==> src/rtl/ctrl_pkg.sv <==
`default_nettype none
// ============================================================================
//  Module  : ctrl_pkg
//  Desc    : Shared types and constants for the core control sequencer:
//            FSM state encoding, src1 operand selects, instruction classes.
//  Rev     : 1.0  initial release
// ============================================================================
package ctrl_pkg;

    // Sequencer states; explicit 3-bit encoding
    typedef enum logic [2:0] {
        FETCH   = 3'd0,
        DECODE  = 3'd1,
        EX_DP   = 3'd2,
        EX_ADDR = 3'd3,
        MEM_ACC = 3'd4,
        EX_BR   = 3'd5,
        EX_MUL  = 3'd6,
        WB      = 3'd7
    } state_t;

    // ALU src1 multiplexer selects
    localparam logic [1:0] SRC1_RN   = 2'b00;
    localparam logic [1:0] SRC1_RS   = 2'b01;
    localparam logic [1:0] SRC1_PC   = 2'b10;
    localparam logic [1:0] SRC1_ZERO = 2'b11;

    // Instruction class codes held in ir[27:26]
    localparam logic [1:0] CLS_DP  = 2'b00;
    localparam logic [1:0] CLS_MEM = 2'b01;
    localparam logic [1:0] CLS_BR  = 2'b10;
    localparam logic [1:0] CLS_MUL = 2'b11;

endpackage
`default_nettype wire

==> src/rtl/mul_cycle_counter.sv <==
`default_nettype none
// ============================================================================
//  Module  : mul_cycle_counter
//  Desc    : Counts busy cycles of an iterative multiply. Counts while
//            enabled, flags done on the last cycle and wraps to zero there.
//  Rev     : 1.0  initial release
// ============================================================================
module mul_cycle_counter #(
    parameter int MUL_CYCLES = 4,
    parameter int CNT_W      = 3
) (
    input  logic clk,
    input  logic rst_n,
    input  logic en,
    input  logic clr,
    output logic done
);

    localparam logic [CNT_W-1:0] C_LAST = CNT_W'(MUL_CYCLES - 1);

    logic [CNT_W-1:0] r_cnt;
    logic             w_done;

    assign w_done = (r_cnt == C_LAST);
    assign done   = w_done;

    // Cycle counter: clear has priority, wrap on the last multiply cycle
    always_ff @(posedge clk) begin
        if (!rst_n) begin
            r_cnt <= '0;
        end else if (clr) begin
            r_cnt <= '0;
        end else if (en) begin
            if (w_done) begin
                r_cnt <= '0;
            end else begin
                r_cnt <= r_cnt + 1'b1;
            end
        end
    end

endmodule
`default_nettype wire

==> src/rtl/src1_ctrl_fsm.sv <==
`default_nettype none
// ============================================================================
//  Module  : src1_ctrl_fsm
//  Desc    : Multi-cycle control sequencer. Fetches an instruction over a
//            ready/valid handshake, decodes its class and drives the per-
//            cycle control word, including the ALU src1 operand select.
//  Rev     : 1.0  initial release
// ============================================================================
module src1_ctrl_fsm
    import ctrl_pkg::*;
#(
    parameter int MUL_CYCLES = 4,
    parameter int CNT_W      = 3
) (
    input  logic        clk,
    input  logic        rst_n,
    input  logic        mem_ready,
    input  logic [31:0] mem_rdata,
    output logic [31:0] ir,
    output logic        mem_req,
    output logic        mem_we,
    output logic [1:0]  src1_sel,
    output logic        alu_en,
    output logic        pc_en,
    output logic        pc_load,
    output logic        reg_we,
    output logic        busy
);

    state_t      r_state;
    state_t      w_state_nxt;
    logic [31:0] r_ir;
    logic [1:0]  w_cls;
    logic        w_is_load;
    logic        w_mul_done;

    assign ir        = r_ir;
    assign w_cls     = r_ir[27:26];
    assign w_is_load = r_ir[20];

    mul_cycle_counter #(
        .MUL_CYCLES (MUL_CYCLES),
        .CNT_W      (CNT_W)
    ) u_mul_cnt (
        .clk   (clk),
        .rst_n (rst_n),
        .en    (r_state == EX_MUL),
        .clr   (r_state == DECODE),
        .done  (w_mul_done)
    );

    // State register
    always_ff @(posedge clk) begin
        if (!rst_n) begin
            r_state <= FETCH;
        end else begin
            r_state <= w_state_nxt;
        end
    end

    // Instruction register: captured only on a completed fetch
    always_ff @(posedge clk) begin
        if (!rst_n) begin
            r_ir <= '0;
        end else if ((r_state == FETCH) && mem_ready) begin
            r_ir <= mem_rdata;
        end
    end

    // Next-state decode
    always_comb begin
        w_state_nxt = r_state;
        case (r_state)
            FETCH:   if (mem_ready) w_state_nxt = DECODE;
            DECODE: begin
                case (w_cls)
                    CLS_DP:  w_state_nxt = EX_DP;
                    CLS_MEM: w_state_nxt = EX_ADDR;
                    CLS_BR:  w_state_nxt = EX_BR;
                    default: w_state_nxt = EX_MUL;
                endcase
            end
            EX_DP:   w_state_nxt = WB;
            EX_ADDR: w_state_nxt = MEM_ACC;
            MEM_ACC: if (mem_ready) w_state_nxt = w_is_load ? WB : FETCH;
            EX_BR:   w_state_nxt = FETCH;
            EX_MUL:  if (w_mul_done) w_state_nxt = WB;
            WB:      w_state_nxt = FETCH;
            default: w_state_nxt = FETCH;
        endcase
    end

    // Control word decode; everything held idle while reset is asserted
    always_comb begin
        mem_req  = 1'b0;
        mem_we   = 1'b0;
        src1_sel = SRC1_ZERO;
        alu_en   = 1'b0;
        pc_en    = 1'b0;
        pc_load  = 1'b0;
        reg_we   = 1'b0;
        busy     = 1'b0;
        if (rst_n) begin
            busy = (r_state != FETCH);
            case (r_state)
                FETCH: begin
                    mem_req = 1'b1;
                    pc_en   = mem_ready;
                end
                EX_DP, EX_ADDR: begin
                    src1_sel = SRC1_RN;
                    alu_en   = 1'b1;
                end
                MEM_ACC: begin
                    mem_req  = 1'b1;
                    mem_we   = ~w_is_load;
                    src1_sel = SRC1_RN;
                end
                EX_BR: begin
                    src1_sel = SRC1_PC;
                    alu_en   = 1'b1;
                    pc_en    = 1'b1;
                    pc_load  = 1'b1;
                end
                EX_MUL: begin
                    src1_sel = SRC1_RS;
                    alu_en   = 1'b1;
                end
                WB:      reg_we = 1'b1;
                default: ;
            endcase
        end
    end

endmodule
`default_nettype wire

==> config.mk <==
export PLATFORM = asap7
export DESIGN_NAME = src1_ctrl_fsm
export DESIGN_NICKNAME = d
export VERILOG_FILES = /design/src/rtl/ctrl_pkg.sv /design/src/rtl/mul_cycle_counter.sv /design/src/rtl/src1_ctrl_fsm.sv
export SDC_FILE = /design/constraint.sdc
export NUM_CORES = 1
export LEC_CHECK = 0
export ABC_AREA = 1
export BUFFER_PORTS_ARGS = -buffer_cell BUFx2_ASAP7_75t_R
export CORE_UTILIZATION = 58
export CORNER = BC
export CTS_BUF_LIST = BUFx4_ASAP7_75t_R
export DETAILED_ROUTE_END_ITERATION = 16
export PLACE_DENSITY = 0.88
export SYNTH_ARGS = -nofsm -noshare
export SYNTH_HDL_FRONTEND = slang
export SYNTH_HIERARCHICAL = 1
export SYNTH_MINIMUM_KEEP_SIZE = 0
export SYNTH_SLANG_ARGS = --single-unit
==> constraint.sdc <==
# times in ps, capacitances in fF
create_clock -name clk -period 232 [get_ports clk]
set_input_delay 0 -clock clk [delete_from_list [all_inputs] [get_ports clk]]
set_output_delay 0 -clock clk [all_outputs]
set_load 10 [all_outputs]
Word-level counts from Yosys, hierarchy flattened. Index checks and enable logic that the tools add are counted.

Output and inout port bits: 41. Bits of input ports: 35. Bits in registers: 38. Logic and storage cells: 51. ROM bits: 0. Memories kept: 0. RAM bits: 0. Bits in latches: 0.

$add $sub $neg: 1. Mux-type cells: 22. Div/mod/pow operators: 0. Shift operators: 0. Equality and inequality tests: 13. $mul: 0. Magnitude comparators: 0. Reductions and logical operators: 10. Bitwise operators: 2.

Operators with widths (count): $pmux 3 s7 (1); $mux 3 (5); $eq 3x3->1 const B (4); $mux 1 (12); $eq 3x2->1 const B (3); $pmux 3 s3 (1); $ne 2x2->1 const B (3); $pmux 2 s3 (1); $reduce_or 2->1 (3); $reduce_or 4->1 (1); $add 3x1->3 const B (1); $eq 3x1->1 const B (1); $logic_not 3->1 (1); $reduce_and 3->1 (1); $reduce_bool 3->1 (1); $reduce_or 3->1 (1); $eq 2x1->1 const B (1); $eq 2x2->1 const B (1); $logic_not 2->1 (1); $mux 2 (1); $not 1->1 (2); $pmux 1 s2 (1); $logic_and 1x1->1 (1).

Longest topological paths before layout. Gate-level depths: netlist (run 1).

Word-level depth: 4. Mapped depth: 8. Gate-level depth less buffers: 7.

Hierarchy. Netlist (run 1), hierarchy kept.

Modules (own cells, without submodules): src1_ctrl_fsm (instances 1, seq. area each 10.206 um2, area each 30.924 um2, cells an instance 233); mul_cycle_counter (instances 1, seq. area each 0.875 um2, area each 2.070 um2, cells an instance 16).

Least setup slack after synthesis (run 1). No wires, ideal clock.

Path type: register -> output. Start point: reg r_state[0]. End point: out alu_en. Setup slack: 74.4 ps. Cell stages (with the launch flop): 5. Buffers on the path: 1. Data arrival time: 157.6 ps. Required time: 232.0 ps. Path through: DFFHQNx1 -> BUFx6f -> NOR2x1 -> AND3x1 -> AO21x1.

Longest elaborated chain between the ends: 4. Elaborated cells between the ends (all ways): 7. Classes of those cells: eq/ne (4); mux (2); reduce/logical (1).

Ends and longest elaborated chain: from (decl) (line src1_ctrl_fsm.sv:30) `state_t r_state;`; from (signal assigned) (line src1_ctrl_fsm.sv:57) `r_state <= w_state_nxt;`; $eq 3x3->1 / $eq 3x2->1 (equally long branches) (line src1_ctrl_fsm.sv:105) `case (r_state)`; $reduce_or 4->1 (no source line) (*); $mux 1 (*) (line src1_ctrl_fsm.sv:105); $mux 1 (*) (line src1_ctrl_fsm.sv:103) `if (rst_n) begin`; to (decl) (line src1_ctrl_fsm.sv:23) `output logic alu_en,`.

Mark *: on every way between the ends. The rest lies on a longest branch, timed or not.

Worst setup path after layout (run 1).
Start point: reg r_state[1]. End point: out busy.

Longest elaborated chain between the ends: 2.

Ends and longest elaborated chain: $reduce_bool 3->1 (line src1_ctrl_fsm.sv:104) `busy = (r_state != FETCH);`; $mux 1 (line src1_ctrl_fsm.sv:103); to (decl) (line src1_ctrl_fsm.sv:27) `output logic busy`.

No other way between the ends.

==> qor.csv, run 1 <==
stage;metric;value;unit
run;max_cap_violations;0;
clock_network;clock_latency;41;ps
finish;postLayoutCoreUtil;81.7;%
yosys;ys_warn_count;33;
finish;antenna_cells;0;
drt;drt_iter0_drc;92;
timing;setup_ws;10.4;ps
global_routing;grt_max_degree;33;
setup_path;cp_max_fo;29;
setup_path;path_cells;NAND2x2 -> NOR2x2 -> BUFx6f -> NOR2x1 -> BUFx2;
global_routing;grt_pass1_vias;2655;
yosys;synth_seq_cells;38;
place;dp_worst_setup_slack;51.9;ps
clock_network;cts_max_level;2;
clock_network;cts-buffers-inserted;5;
yosys;netlist.area_leader.share;33.6;%
yosys;synth_top_area_cell;DFFHQNx1;
drt;vias_per_cell;5.88;
timing;fmaxAchievable;4510;MHz
finish;area_delta_synth_final;35.6;%
pwr;total_power;0.00117;W
setup_path;startpoint_type;flip-flop;
yosys;syn_area_per_cell;0.133;um2
pwr;powerDensity;26100;nW/um2
timing;hold_viol_final;0;
clock_network;clkTransAtPathRegs;17;ps
hold_path;min_path_type;in -> reg;
status;outcome;complete, no violations;
pwr;p_switching;0.000577;W
drt;final_antenna_net_count;0;
setup_path;crit_required;232;ps
setup_path;r2r_setup_slack;44;ps
clock_network;cts_num_sinks;38;
finish;layout.nets;433;
finish;regArea;11.1;um2
floorplanning;die_h;9.54;um
floorplanning;num_rows;27;
timing;layout_min_cycle_time;222;ps
timing;timing.final.crit_share;95.5;%
place;gp_congestion;0.520;
floorplanning;ios;76;
yosys;synth_area_leaders;DFFHQNx1, NAND3x1, AOI21x1;
setup_path;cp-end-kind;primary output;
yosys;async_flop_share;0;%
yosys;synthFlopType;DFFHQNx1;
timing;tightest_slew;83.0;ps
yosys;yosysSeqAreaShare;33.6;%
place;hpwl;448;um
drt;routed_wl;706;um
yosys;synthTopCellsByCount;INVx1, DFFHQNx1, AO21x1, AOI21x1, NAND3x1;
pwr;leakage;26.5;nW
pwr;sequentialPowerShare;29.8;%
timing;slew_headroom;74.1;%
setup_path;cpMaxStageDelayCell;DFFHQNx1;
finish;multi_input_area;17.1;um2
timing;fin_setup_tns;0;ps
place;port-buffer-count;75;
pwr;internal_power;0.000588;W
drt;dr.pass1.iters;4;
drt;drc;0;
global_routing;grt_overflow_total;0;
timing;fin_skew;2.20;ps
clock_network;clockRootBuffer;BUFx4;
drt;drt-m2-wl;238;um
drt;wl_m4;65;um
yosys;synth_most_common_cell;INVx1;
clock_network;cts_tree;done;
drt;wire_per_inst;1.56;um
yosys;syn-num-nets;284;
floorplanning;die_area;91.0;um2
timing;rsz0062_at_grt;no;
setup_path;cp_data_arrival_time;222;ps
finish;drive_above_1_share;46.7;%
pwr;netSwitchingFraction;49.5;%
yosys;syn_inst;249;
yosys;synth.distinct_cells;25;
pwr;pwr-share-comb;58.4;%
setup_path;critPathKind;reg -> out;
setup_path;critPathMaxStageDelay;45;ps
global_routing;grt_pass1_wl;1.16;mm
global_routing;grtUsageTotal;9.93;%
floorplanning;die_x;9.54;um
yosys;netlist_area;33.0;um2
drt;vias;2657;
pwr;vdd_drop_max;9180;uV
drt;wl_m3;372;um
floorplanning;coreArea;54.7;um2
clock_network;cts.path.max_buffers;2;
timing;finalSetupViolations;0;
timing;finalMaxSlewViolations;0;
timing;whs;0.579;ps
pwr;p_clk_share;11.8;%
floorplanning;initial_core_util;60.3;%
finish;fillers;244;
-- state kept, by name, summed over array words and instances (netlist names) --
signal / flops
u_mul_cnt/r_cnt: 3
r_state: 3
ir: 32
-- logic make-up (layout without fill, tap and decap cells) --
family	count (synthesis)	count (layout)	share of synthesized area [%]
buf+inv	68	217	14.4
compound gates	76	76	23.7
flops	38	38	33.6
xor+xnor	1	1	0.486
simple gates	66	66	27.8
-- per-layer routing --
layer / global-route usage [%] / share of wire (%) / vias to the layer above
M6: 0 / 0 / 0
M1: - / - / 1090
M5: 2.83 / 4.2 / 0
M4: 3.86 / 9.2 / 44
M7: 0 / 0 / -
M2: 19.2 / 34 / 1383
M3: 22.0 / 53 / 140
-- worst paths after layout --
kind,from,endpoint,cells after the start
worst min register to register,u_mul_cnt/r_cnt[2],u_mul_cnt/r_cnt[2],1
worst min-delay path,mem_rdata[10],ir[10],5
worst max register to register,r_state[1],ir[6],5
worst max-delay path,r_state[1],busy,5
-- final cells by class --
cell class	count	area share, %
Clock buffer	5	1.14
Clock inverter	2	0.293
Inverter	47	4.69
Multi-Input combinational cell	143	38.3
Sequential cell	38	24.8
Tap cell	54	3.52
Timing Repair Buffer	163	27.2
-- power by group through the flow --
stage | Clock, W | Sequential [W] | Combinational (W)
final | 0.000138 | 0.000348 | 0.000680
after global routing | 0.000145 | 0.000350 | 0.000702
after CTS | 0.000139 | 0.000347 | 0.000676
after detailed placement | 0 | 0.000357 | 0.000635
after global placement | 0 | 0.000356 | 0.000631
after floorplan | 0 | 0.000350 | 0.000629
-- stage by stage --
| step | cell area [um2] | cells |
|---|---|---|
| floorplan | 33.0 | 249 |
| global placement | 38.3 | 366 |
| detailed placement | 38.3 | 366 |
| CTS | 44.7 | 452 |
| global route | 44.7 | 452 |
| finish | 44.7 | 452 |
-- critical path: cells and delay by family, from the launching register on --
family / cells / cell delay, ps
buffers and inverters: 2 / 65
DFF: 1 / 45
and+or+nand+nor: 3 / 64
-- placed cells by master (no fill, tap or decap), drive strengths merged --
cell    instances
BUF           168
INV            49
DFFHQN         38
AO21           37
NAND3          35
AOI21          34
NOR2           12
NAND2          10
AND3            5
AND2            3
OAI21           3
OR4             1
XNOR2           1
OA21            1
AOI211          1
-- repair_timing --
action,4_1_cts,5_1_grt
hold buffers,79,0
setup buffers,0,0
gates resized for setup,0,0
hold endpoints to repair,37,0
Power figures use the tool's default switching activity.
==> run 2, diff against run 1 <==
--- a/config.mk
+++ b/config.mk
@@ -7,11 +7,11 @@
 export LEC_CHECK = 0
 export ABC_AREA = 1
 export BUFFER_PORTS_ARGS = -buffer_cell BUFx2_ASAP7_75t_R
-export CORE_UTILIZATION = 58
+export CORE_UTILIZATION = 51
 export CORNER = BC
 export CTS_BUF_LIST = BUFx4_ASAP7_75t_R
 export DETAILED_ROUTE_END_ITERATION = 16
-export PLACE_DENSITY = 0.88
+export PLACE_DENSITY = 0.79
 export SYNTH_ARGS = -nofsm -noshare
 export SYNTH_HDL_FRONTEND = slang
 export SYNTH_HIERARCHICAL = 1
==> run 2 against run 1 <==
Net effect: routed wire length down 9.6%; highest routed layer unchanged; count of clock-buffer cells in the layout rose by 1; critical path depth unchanged; clock power rose by 8%; register-to-register slack got worse by 3 ps; critical path type unchanged; sequential cell count did not move; largest power group unchanged.
==> qor.csv, run 2 (synthesis results as in run 1) <==
stage;metric;value;unit;change
floorplanning;die_x;10.0;um;+5.3%
timing;finalSetupViolations;0;;unchanged
floorplanning;ios;76;;unchanged
global_routing;grt_pass1_wl;1.11;mm;-4.7%
drt;vias_per_cell;5.60;;-4.8%
finish;layout.nets;442;;+2.1%
pwr;p_clk_share;12.6;%;+0.8 points
clock_network;cts_tree;done;;
floorplanning;initial_core_util;52.7;%;-7.6 points
drt;wl_m4;61;um;-6.2%
setup_path;cp_num_buf_inv;2;;unchanged
pwr;leakage;27.3;nW;+3.0%
drt;wire_per_inst;1.37;um;-12%
clock_network;cts-buffers-inserted;5;;unchanged
finish;antenna_cells;0;;unchanged
clock_network;postCtsSetupRepairBufs;0;;unchanged
place;gp_congestion;0.511;;-1.6%
finish;design_area;45.6;um2;+2.0%
global_routing;grtUsageTotal;8.23;%;-1.7 points
pwr;internal_power;0.000603;W;+2.4%
drt;drc;0;;unchanged
timing;finalMaxSlewViolations;0;;unchanged
finish;drive_above_1_share;48.0;%;+1.3 points
drt;highest_layer;M5;;
setup_path;critPathMaxStageDelay;60;ps;+15 ps
status;outcome;complete, no violations;;
setup_path;cpMaxStageDelayCell;DFFHQNx1;;
clock_network;cts_num_sinks;38;;unchanged
finish;layout_commonest_cell;BUFx2;;
floorplanning;num_rows;29;;+7.4%
clock_network;clock_latency;41;ps;about the same
drt;drt-m2-wl;226;um;-5.0%
setup_path;crit_family;flip-flops;;
setup_path;cp_data_arrival_time;223;ps;+2 ps
clock_network;clockRootBuffer;BUFx4;;
global_routing;grt_max_degree;43;;+30%
setup_path;path_cells;NAND2x2 -> NOR2x2 -> BUFx6f -> NOR2x1 -> BUFx2;;
floorplanning;die_area;101;um2;+11%
drt;wl_m3;317;um;-15%
setup_path;cp_max_fo;42;;+45%
place;port-buffer-count;75;;unchanged
timing;rsz0062_at_grt;no;;
global_routing;grt_pass1_vias;2658;;+0.11%
drt;final_antenna_net_count;0;;unchanged
clock_network;cts.path.max_buffers;2;;unchanged
drt;routed_wl;638;um;-9.6%
floorplanning;die_h;10.0;um;+5.3%
timing;timing.final.crit_share;96.2;%;+0.66 points
global_routing;grt_overflow_total;0;;unchanged
finish;area_delta_synth_final;38.3;%;
timing;tightest_slew;89.5;ps;+6.55 ps
pwr;p_switching;0.000576;W;-0.20%
drt;drt_iter0_drc;71;;-23%
drt;vias;2609;;-1.8%
pwr;powerDensity;25800;nW/um2;-0.89%
timing;slew_headroom;72.0;%;-2.0 points
setup_path;cp-end-kind;primary output;;
place;dp.cells;369;;+0.82%
setup_path;crit_required;232;ps;about the same
clock_network;cts_max_level;2;;unchanged
drt;dr.pass1.iters;3;;-1
finish;layout_common_cells;BUFx2, INVx1, DFFHQNx1;;
timing;layout_min_cycle_time;223;ps;+1.53 ps
setup_path;startpoint_type;flip-flop;;
pwr;vdd_drop_max;8950;uV;-2.6%
finish;largest_register_ffs;32;;unchanged
setup_path;critPathKind;reg -> out;;
finish;fin_cells;466;;+3.1%
timing;fin_skew;2.09;ps;-0.108 ps
run;max_cap_violations;0;;unchanged
timing;fin_setup_tns;0;ps;unchanged
floorplanning;coreArea;62.6;um2;+14%
place;placed_area;38.4;um2;+0.23%
pwr;netSwitchingFraction;48.9;%;-0.64 points
place;hpwl;422;um;-5.7%
timing;fmaxAchievable;4480;MHz;-0.68%
hold_path;min_path_type;in -> reg;;
timing;hold_viol_final;0;;unchanged
clock_network;clkTransAtPathRegs;18;ps;about the same
pwr;sequentialPowerShare;29.8;%;about the same
finish;postLayoutCoreUtil;72.9;%;-8.8 points
pwr;pwr-share-comb;57.6;%;-0.8 points
==> run 2: what timing repair did <==
action | in CTS | in global routing
endpoints found under the setup margin | 0 | 0
endpoints found under the hold margin | 37 | 0
resized for setup | 0 | 0
hold buffers | 89 | 0
==> run 2: power groups by stage <==
stage               combinational, W  sequential (W)  clock (W)
detailed placement          0.000625        0.000361          0
global placement            0.000620        0.000360          0
global route                0.000704        0.000354   0.000155
CTS                         0.000678        0.000351   0.000152
finish                      0.000679        0.000351   0.000149
floorplan                   0.000629        0.000350          0
==> run 2: per-stage QoR <==
stage          hold WS [ps]  worst slack [ps]  power [W]
2_1_floorplan          5.14              74.4   0.000979
3_3_place_gp           20.5              47.9   0.000980
3_5_place_dp           20.9              43.9   0.000985
4_1_cts            0.000795              16.0    0.00118
5_1_grt               0.625              4.58    0.00121
6_report              0.316              8.89    0.00118
==> run 2: area by class of cell <==
class                      instances  area (um2)
fill                             311        16.9
timing repair buffer             172        12.9
sequential                        38        11.1
clock buffer                       6       0.612
clock inverter                     2       0.117
tap                               58        1.69
inverter                          47        2.10
multi-input combinational        143        17.1
==> run 2: final timing paths <==
kind | cells past startpoint | startpoint | slack (ps) | to
max | 5 | r_state[2] | 9 | busy
min | 5 | mem_rdata[8] | 0.3 | ir[8]
max reg2reg | 5 | r_state[2] | 41 | ir[31]
min reg2reg | 1 | u_mul_cnt/r_cnt[2] | 40 | u_mul_cnt/r_cnt[2]
==> run 2: metal layers <==
metal	global-route usage, %	vias to the layer above
M5	2.72	0
M1	-	1111
M7	0	-
M2	16.9	1339
M3	17.0	117
M4	3.43	42
M6	0	0
==> run 2: worst register-to-register path, delay by kind of cell, from the launching register on <==
family                 cells  stage delay, ps
AOI/OAI and AO/OA          2              46
and+or+nand+nor            2              40
DFF                        1              60
buffers and inverters      1              36
==> run 3, diff against run 2 <==
--- a/config.mk
+++ b/config.mk
@@ -12,6 +12,8 @@
 export CTS_BUF_LIST = BUFx4_ASAP7_75t_R
 export DETAILED_ROUTE_END_ITERATION = 16
 export PLACE_DENSITY = 0.79
+export RECOVER_POWER = 100
+export SLEW_MARGIN = 5
 export SYNTH_ARGS = -nofsm -noshare
 export SYNTH_HDL_FRONTEND = slang
 export SYNTH_HIERARCHICAL = 1
==> run 3 against run 2 <==
Net effect: sequential power hardly changed; final cell count stayed put; highest routed layer unchanged; sequential share of layout area hardly changed; via count is 0.54% higher; critical path type unchanged; clock skew is 0.24 ps higher; non-clock buffer count stayed put; global-route usage stayed put; routed wire length is 0.16% higher.
==> qor.csv, run 3 (synthesis results as in run 1) <==
stage;metric;value;unit;change
timing;fin_setup_tns;0;ps;unchanged
drt;wire_per_inst;1.37;um;+0.16%
finish;largest_register_ffs;32;;unchanged
clock_network;cts_tree;done;;
clock_network;postCtsSetupRepairBufs;0;;unchanged
place;dp_worst_setup_slack;43.9;ps;unchanged
timing;hold_viol_final;0;;unchanged
drt;drc;0;;unchanged
setup_path;r2r_setup_slack;25;ps;-16 ps
setup_path;cp_data_arrival_time;223;ps;about the same
global_routing;grt_pass1_wl;1.11;mm;unchanged
drt;drt_iter0_drc;63;;-11%
timing;setup_ws;9.49;ps;+0.596 ps
finish;layout.nets;442;;unchanged
status;outcome;complete, no violations;;
hold_path;min_path_type;in -> reg;;
floorplanning;initial_core_util;52.7;%;unchanged
timing;finalMaxSlewViolations;0;;unchanged
setup_path;r2r_start;r_state[2];;
setup_path;cp-end-kind;primary output;;
drt;dr.pass1.iters;3;;unchanged
run;max_cap_violations;0;;unchanged
floorplanning;die_h;10.0;um;unchanged
timing;tightest_slew;110;ps;+20.3 ps
floorplanning;ios;76;;unchanged
global_routing;grt_pass1_vias;2658;;unchanged
finish;layout_common_cells;BUFx2, INVx1, DFFHQNx1;;
setup_path;crit_end;busy;;
setup_path;startpoint;r_state[2];;
setup_path;rr_endpoint;ir[6];;
place;hpwl;422;um;unchanged
global_routing;grt_overflow_total;0;;unchanged
global_routing;grt_max_degree;43;;unchanged
timing;fin_skew;2.33;ps;+0.238 ps
pwr;vdd_drop_max;8770;uV;-1.9%
timing;layout_min_cycle_time;223;ps;-0.596 ps
finish;layout_commonest_cell;BUFx2;;
floorplanning;coreArea;62.6;um2;unchanged
finish;area_delta_synth_final;38.2;%;about the same
setup_path;critPathKind;reg -> out;;
floorplanning;num_rows;29;;unchanged
finish;antenna_cells;0;;unchanged
drt;routed_wl;639;um;+0.16%
global_routing;grtUsageTotal;8.23;%;unchanged
pwr;total_power;0.00118;W;-0.22%
clock_network;cts_num_sinks;38;;unchanged
finish;drive_above_1_share;48.0;%;unchanged
clock_network;clockRootBuffer;BUFx4;;
drt;vias;2623;;+0.54%
floorplanning;die_area;101;um2;unchanged
timing;rsz0062_at_grt;no;;
setup_path;startpoint_type;flip-flop;;
clock_network;cts_max_level;2;;unchanged
clock_network;clkTransAtPathRegs;18;ps;about the same
timing;slew_headroom;65.7;%;-6.3 points
pwr;leakage;27.2;nW;-0.37%
floorplanning;die_x;10.0;um;unchanged
timing;finalSetupViolations;0;;unchanged
setup_path;rr_worst_depth;5;;unchanged
finish;postLayoutCoreUtil;72.9;%;about the same
clock_network;cts.path.max_buffers;2;;unchanged
setup_path;crit_required;232;ps;about the same
place;gp_congestion;0.511;;unchanged
drt;final_antenna_net_count;0;;unchanged
clock_network;clock_latency;41;ps;about the same
timing;fmaxAchievable;4490;MHz;+0.27%
pwr;powerDensity;25800;nW/um2;-0.12%
clock_network;cts-buffers-inserted;5;;unchanged
setup_path;cp_max_fo;42;;unchanged
timing;timing.final.crit_share;95.9;%;-0.26 points
drt;vias_per_cell;5.63;;+0.54%
place;port-buffer-count;75;;unchanged
==> run 3: changes by cell type in the layout (fill, tap and decap cells not counted) <==
cell / change
BUFx3: -3
BUFx2: +3
==> run 3: worst min-delay path by stage <==
| stage | from | endpoint | depth (start not counted) |
|---|---|---|---|
| after floorplan | mem_rdata[12] | ir[12] | 2 |
| after global placement | mem_rdata[30] | ir[30] | 3 |
| after detailed placement | mem_rdata[26] | ir[26] | 3 |
| after CTS | mem_rdata[18] | ir[18] | 5 |
| after global routing | mem_rdata[3] | ir[3] | 5 |
| final | mem_rdata[8] | ir[8] | 5 |
==> run 3: area by class of cell <==
| cell class | count | area, um2 |
|---|---|---|
| clock buffers | 6 | 0.612 |
| clock inverters | 2 | 0.117 |
| fillers | 313 | 17.0 |
| inverters | 47 | 2.10 |
| multi-input cells | 143 | 17.1 |
| flip-flops and latches | 38 | 11.1 |
| well taps | 58 | 1.69 |
| repair buffers | 172 | 12.8 |
==> run 3: routing by layer <==
metal,vias to the layer above,wire (um),GRT usage (%)
M1,1111,-,-
M2,1357,226,16.9
M3,113,319,17.0
M4,42,61,3.43
M5,0,32,2.72
M6,0,0,0
M7,-,0,0
==> run 3: per-stage QoR <==
stage                     cell area (um2)  cells  hold WS (ps)
after floorplan                      33.0    249          5.14
after global placement               38.4    369          20.5
after detailed placement             38.4    369          20.9
after CTS                            45.6    466      0.000795
after global routing                 45.6    466         0.625
final                                45.6    466         0.262
==> run 3: worst max-delay path: stages, from the launching register on <==
cell and delay [ps]:
DFFHQNx1 60, NAND2x2 26, NOR2x2 13, BUFx6f 27, NOR2x1 13, BUFx2 28
==> run 3: what timing repair did <==
item / 4_1_cts / 5_1_grt
gates resized for setup: 0 / 0
hold buffers: 89 / 0
endpoints found under the hold margin: 37 / 0
==> run 3: report_power, final <==
part,internal (W),leakage [nW],switching (W)
registers,0.000319,6.20,0.0000320
clock network,0.0000647,0.522,0.0000840
logic,0.000217,20.5,0.000460
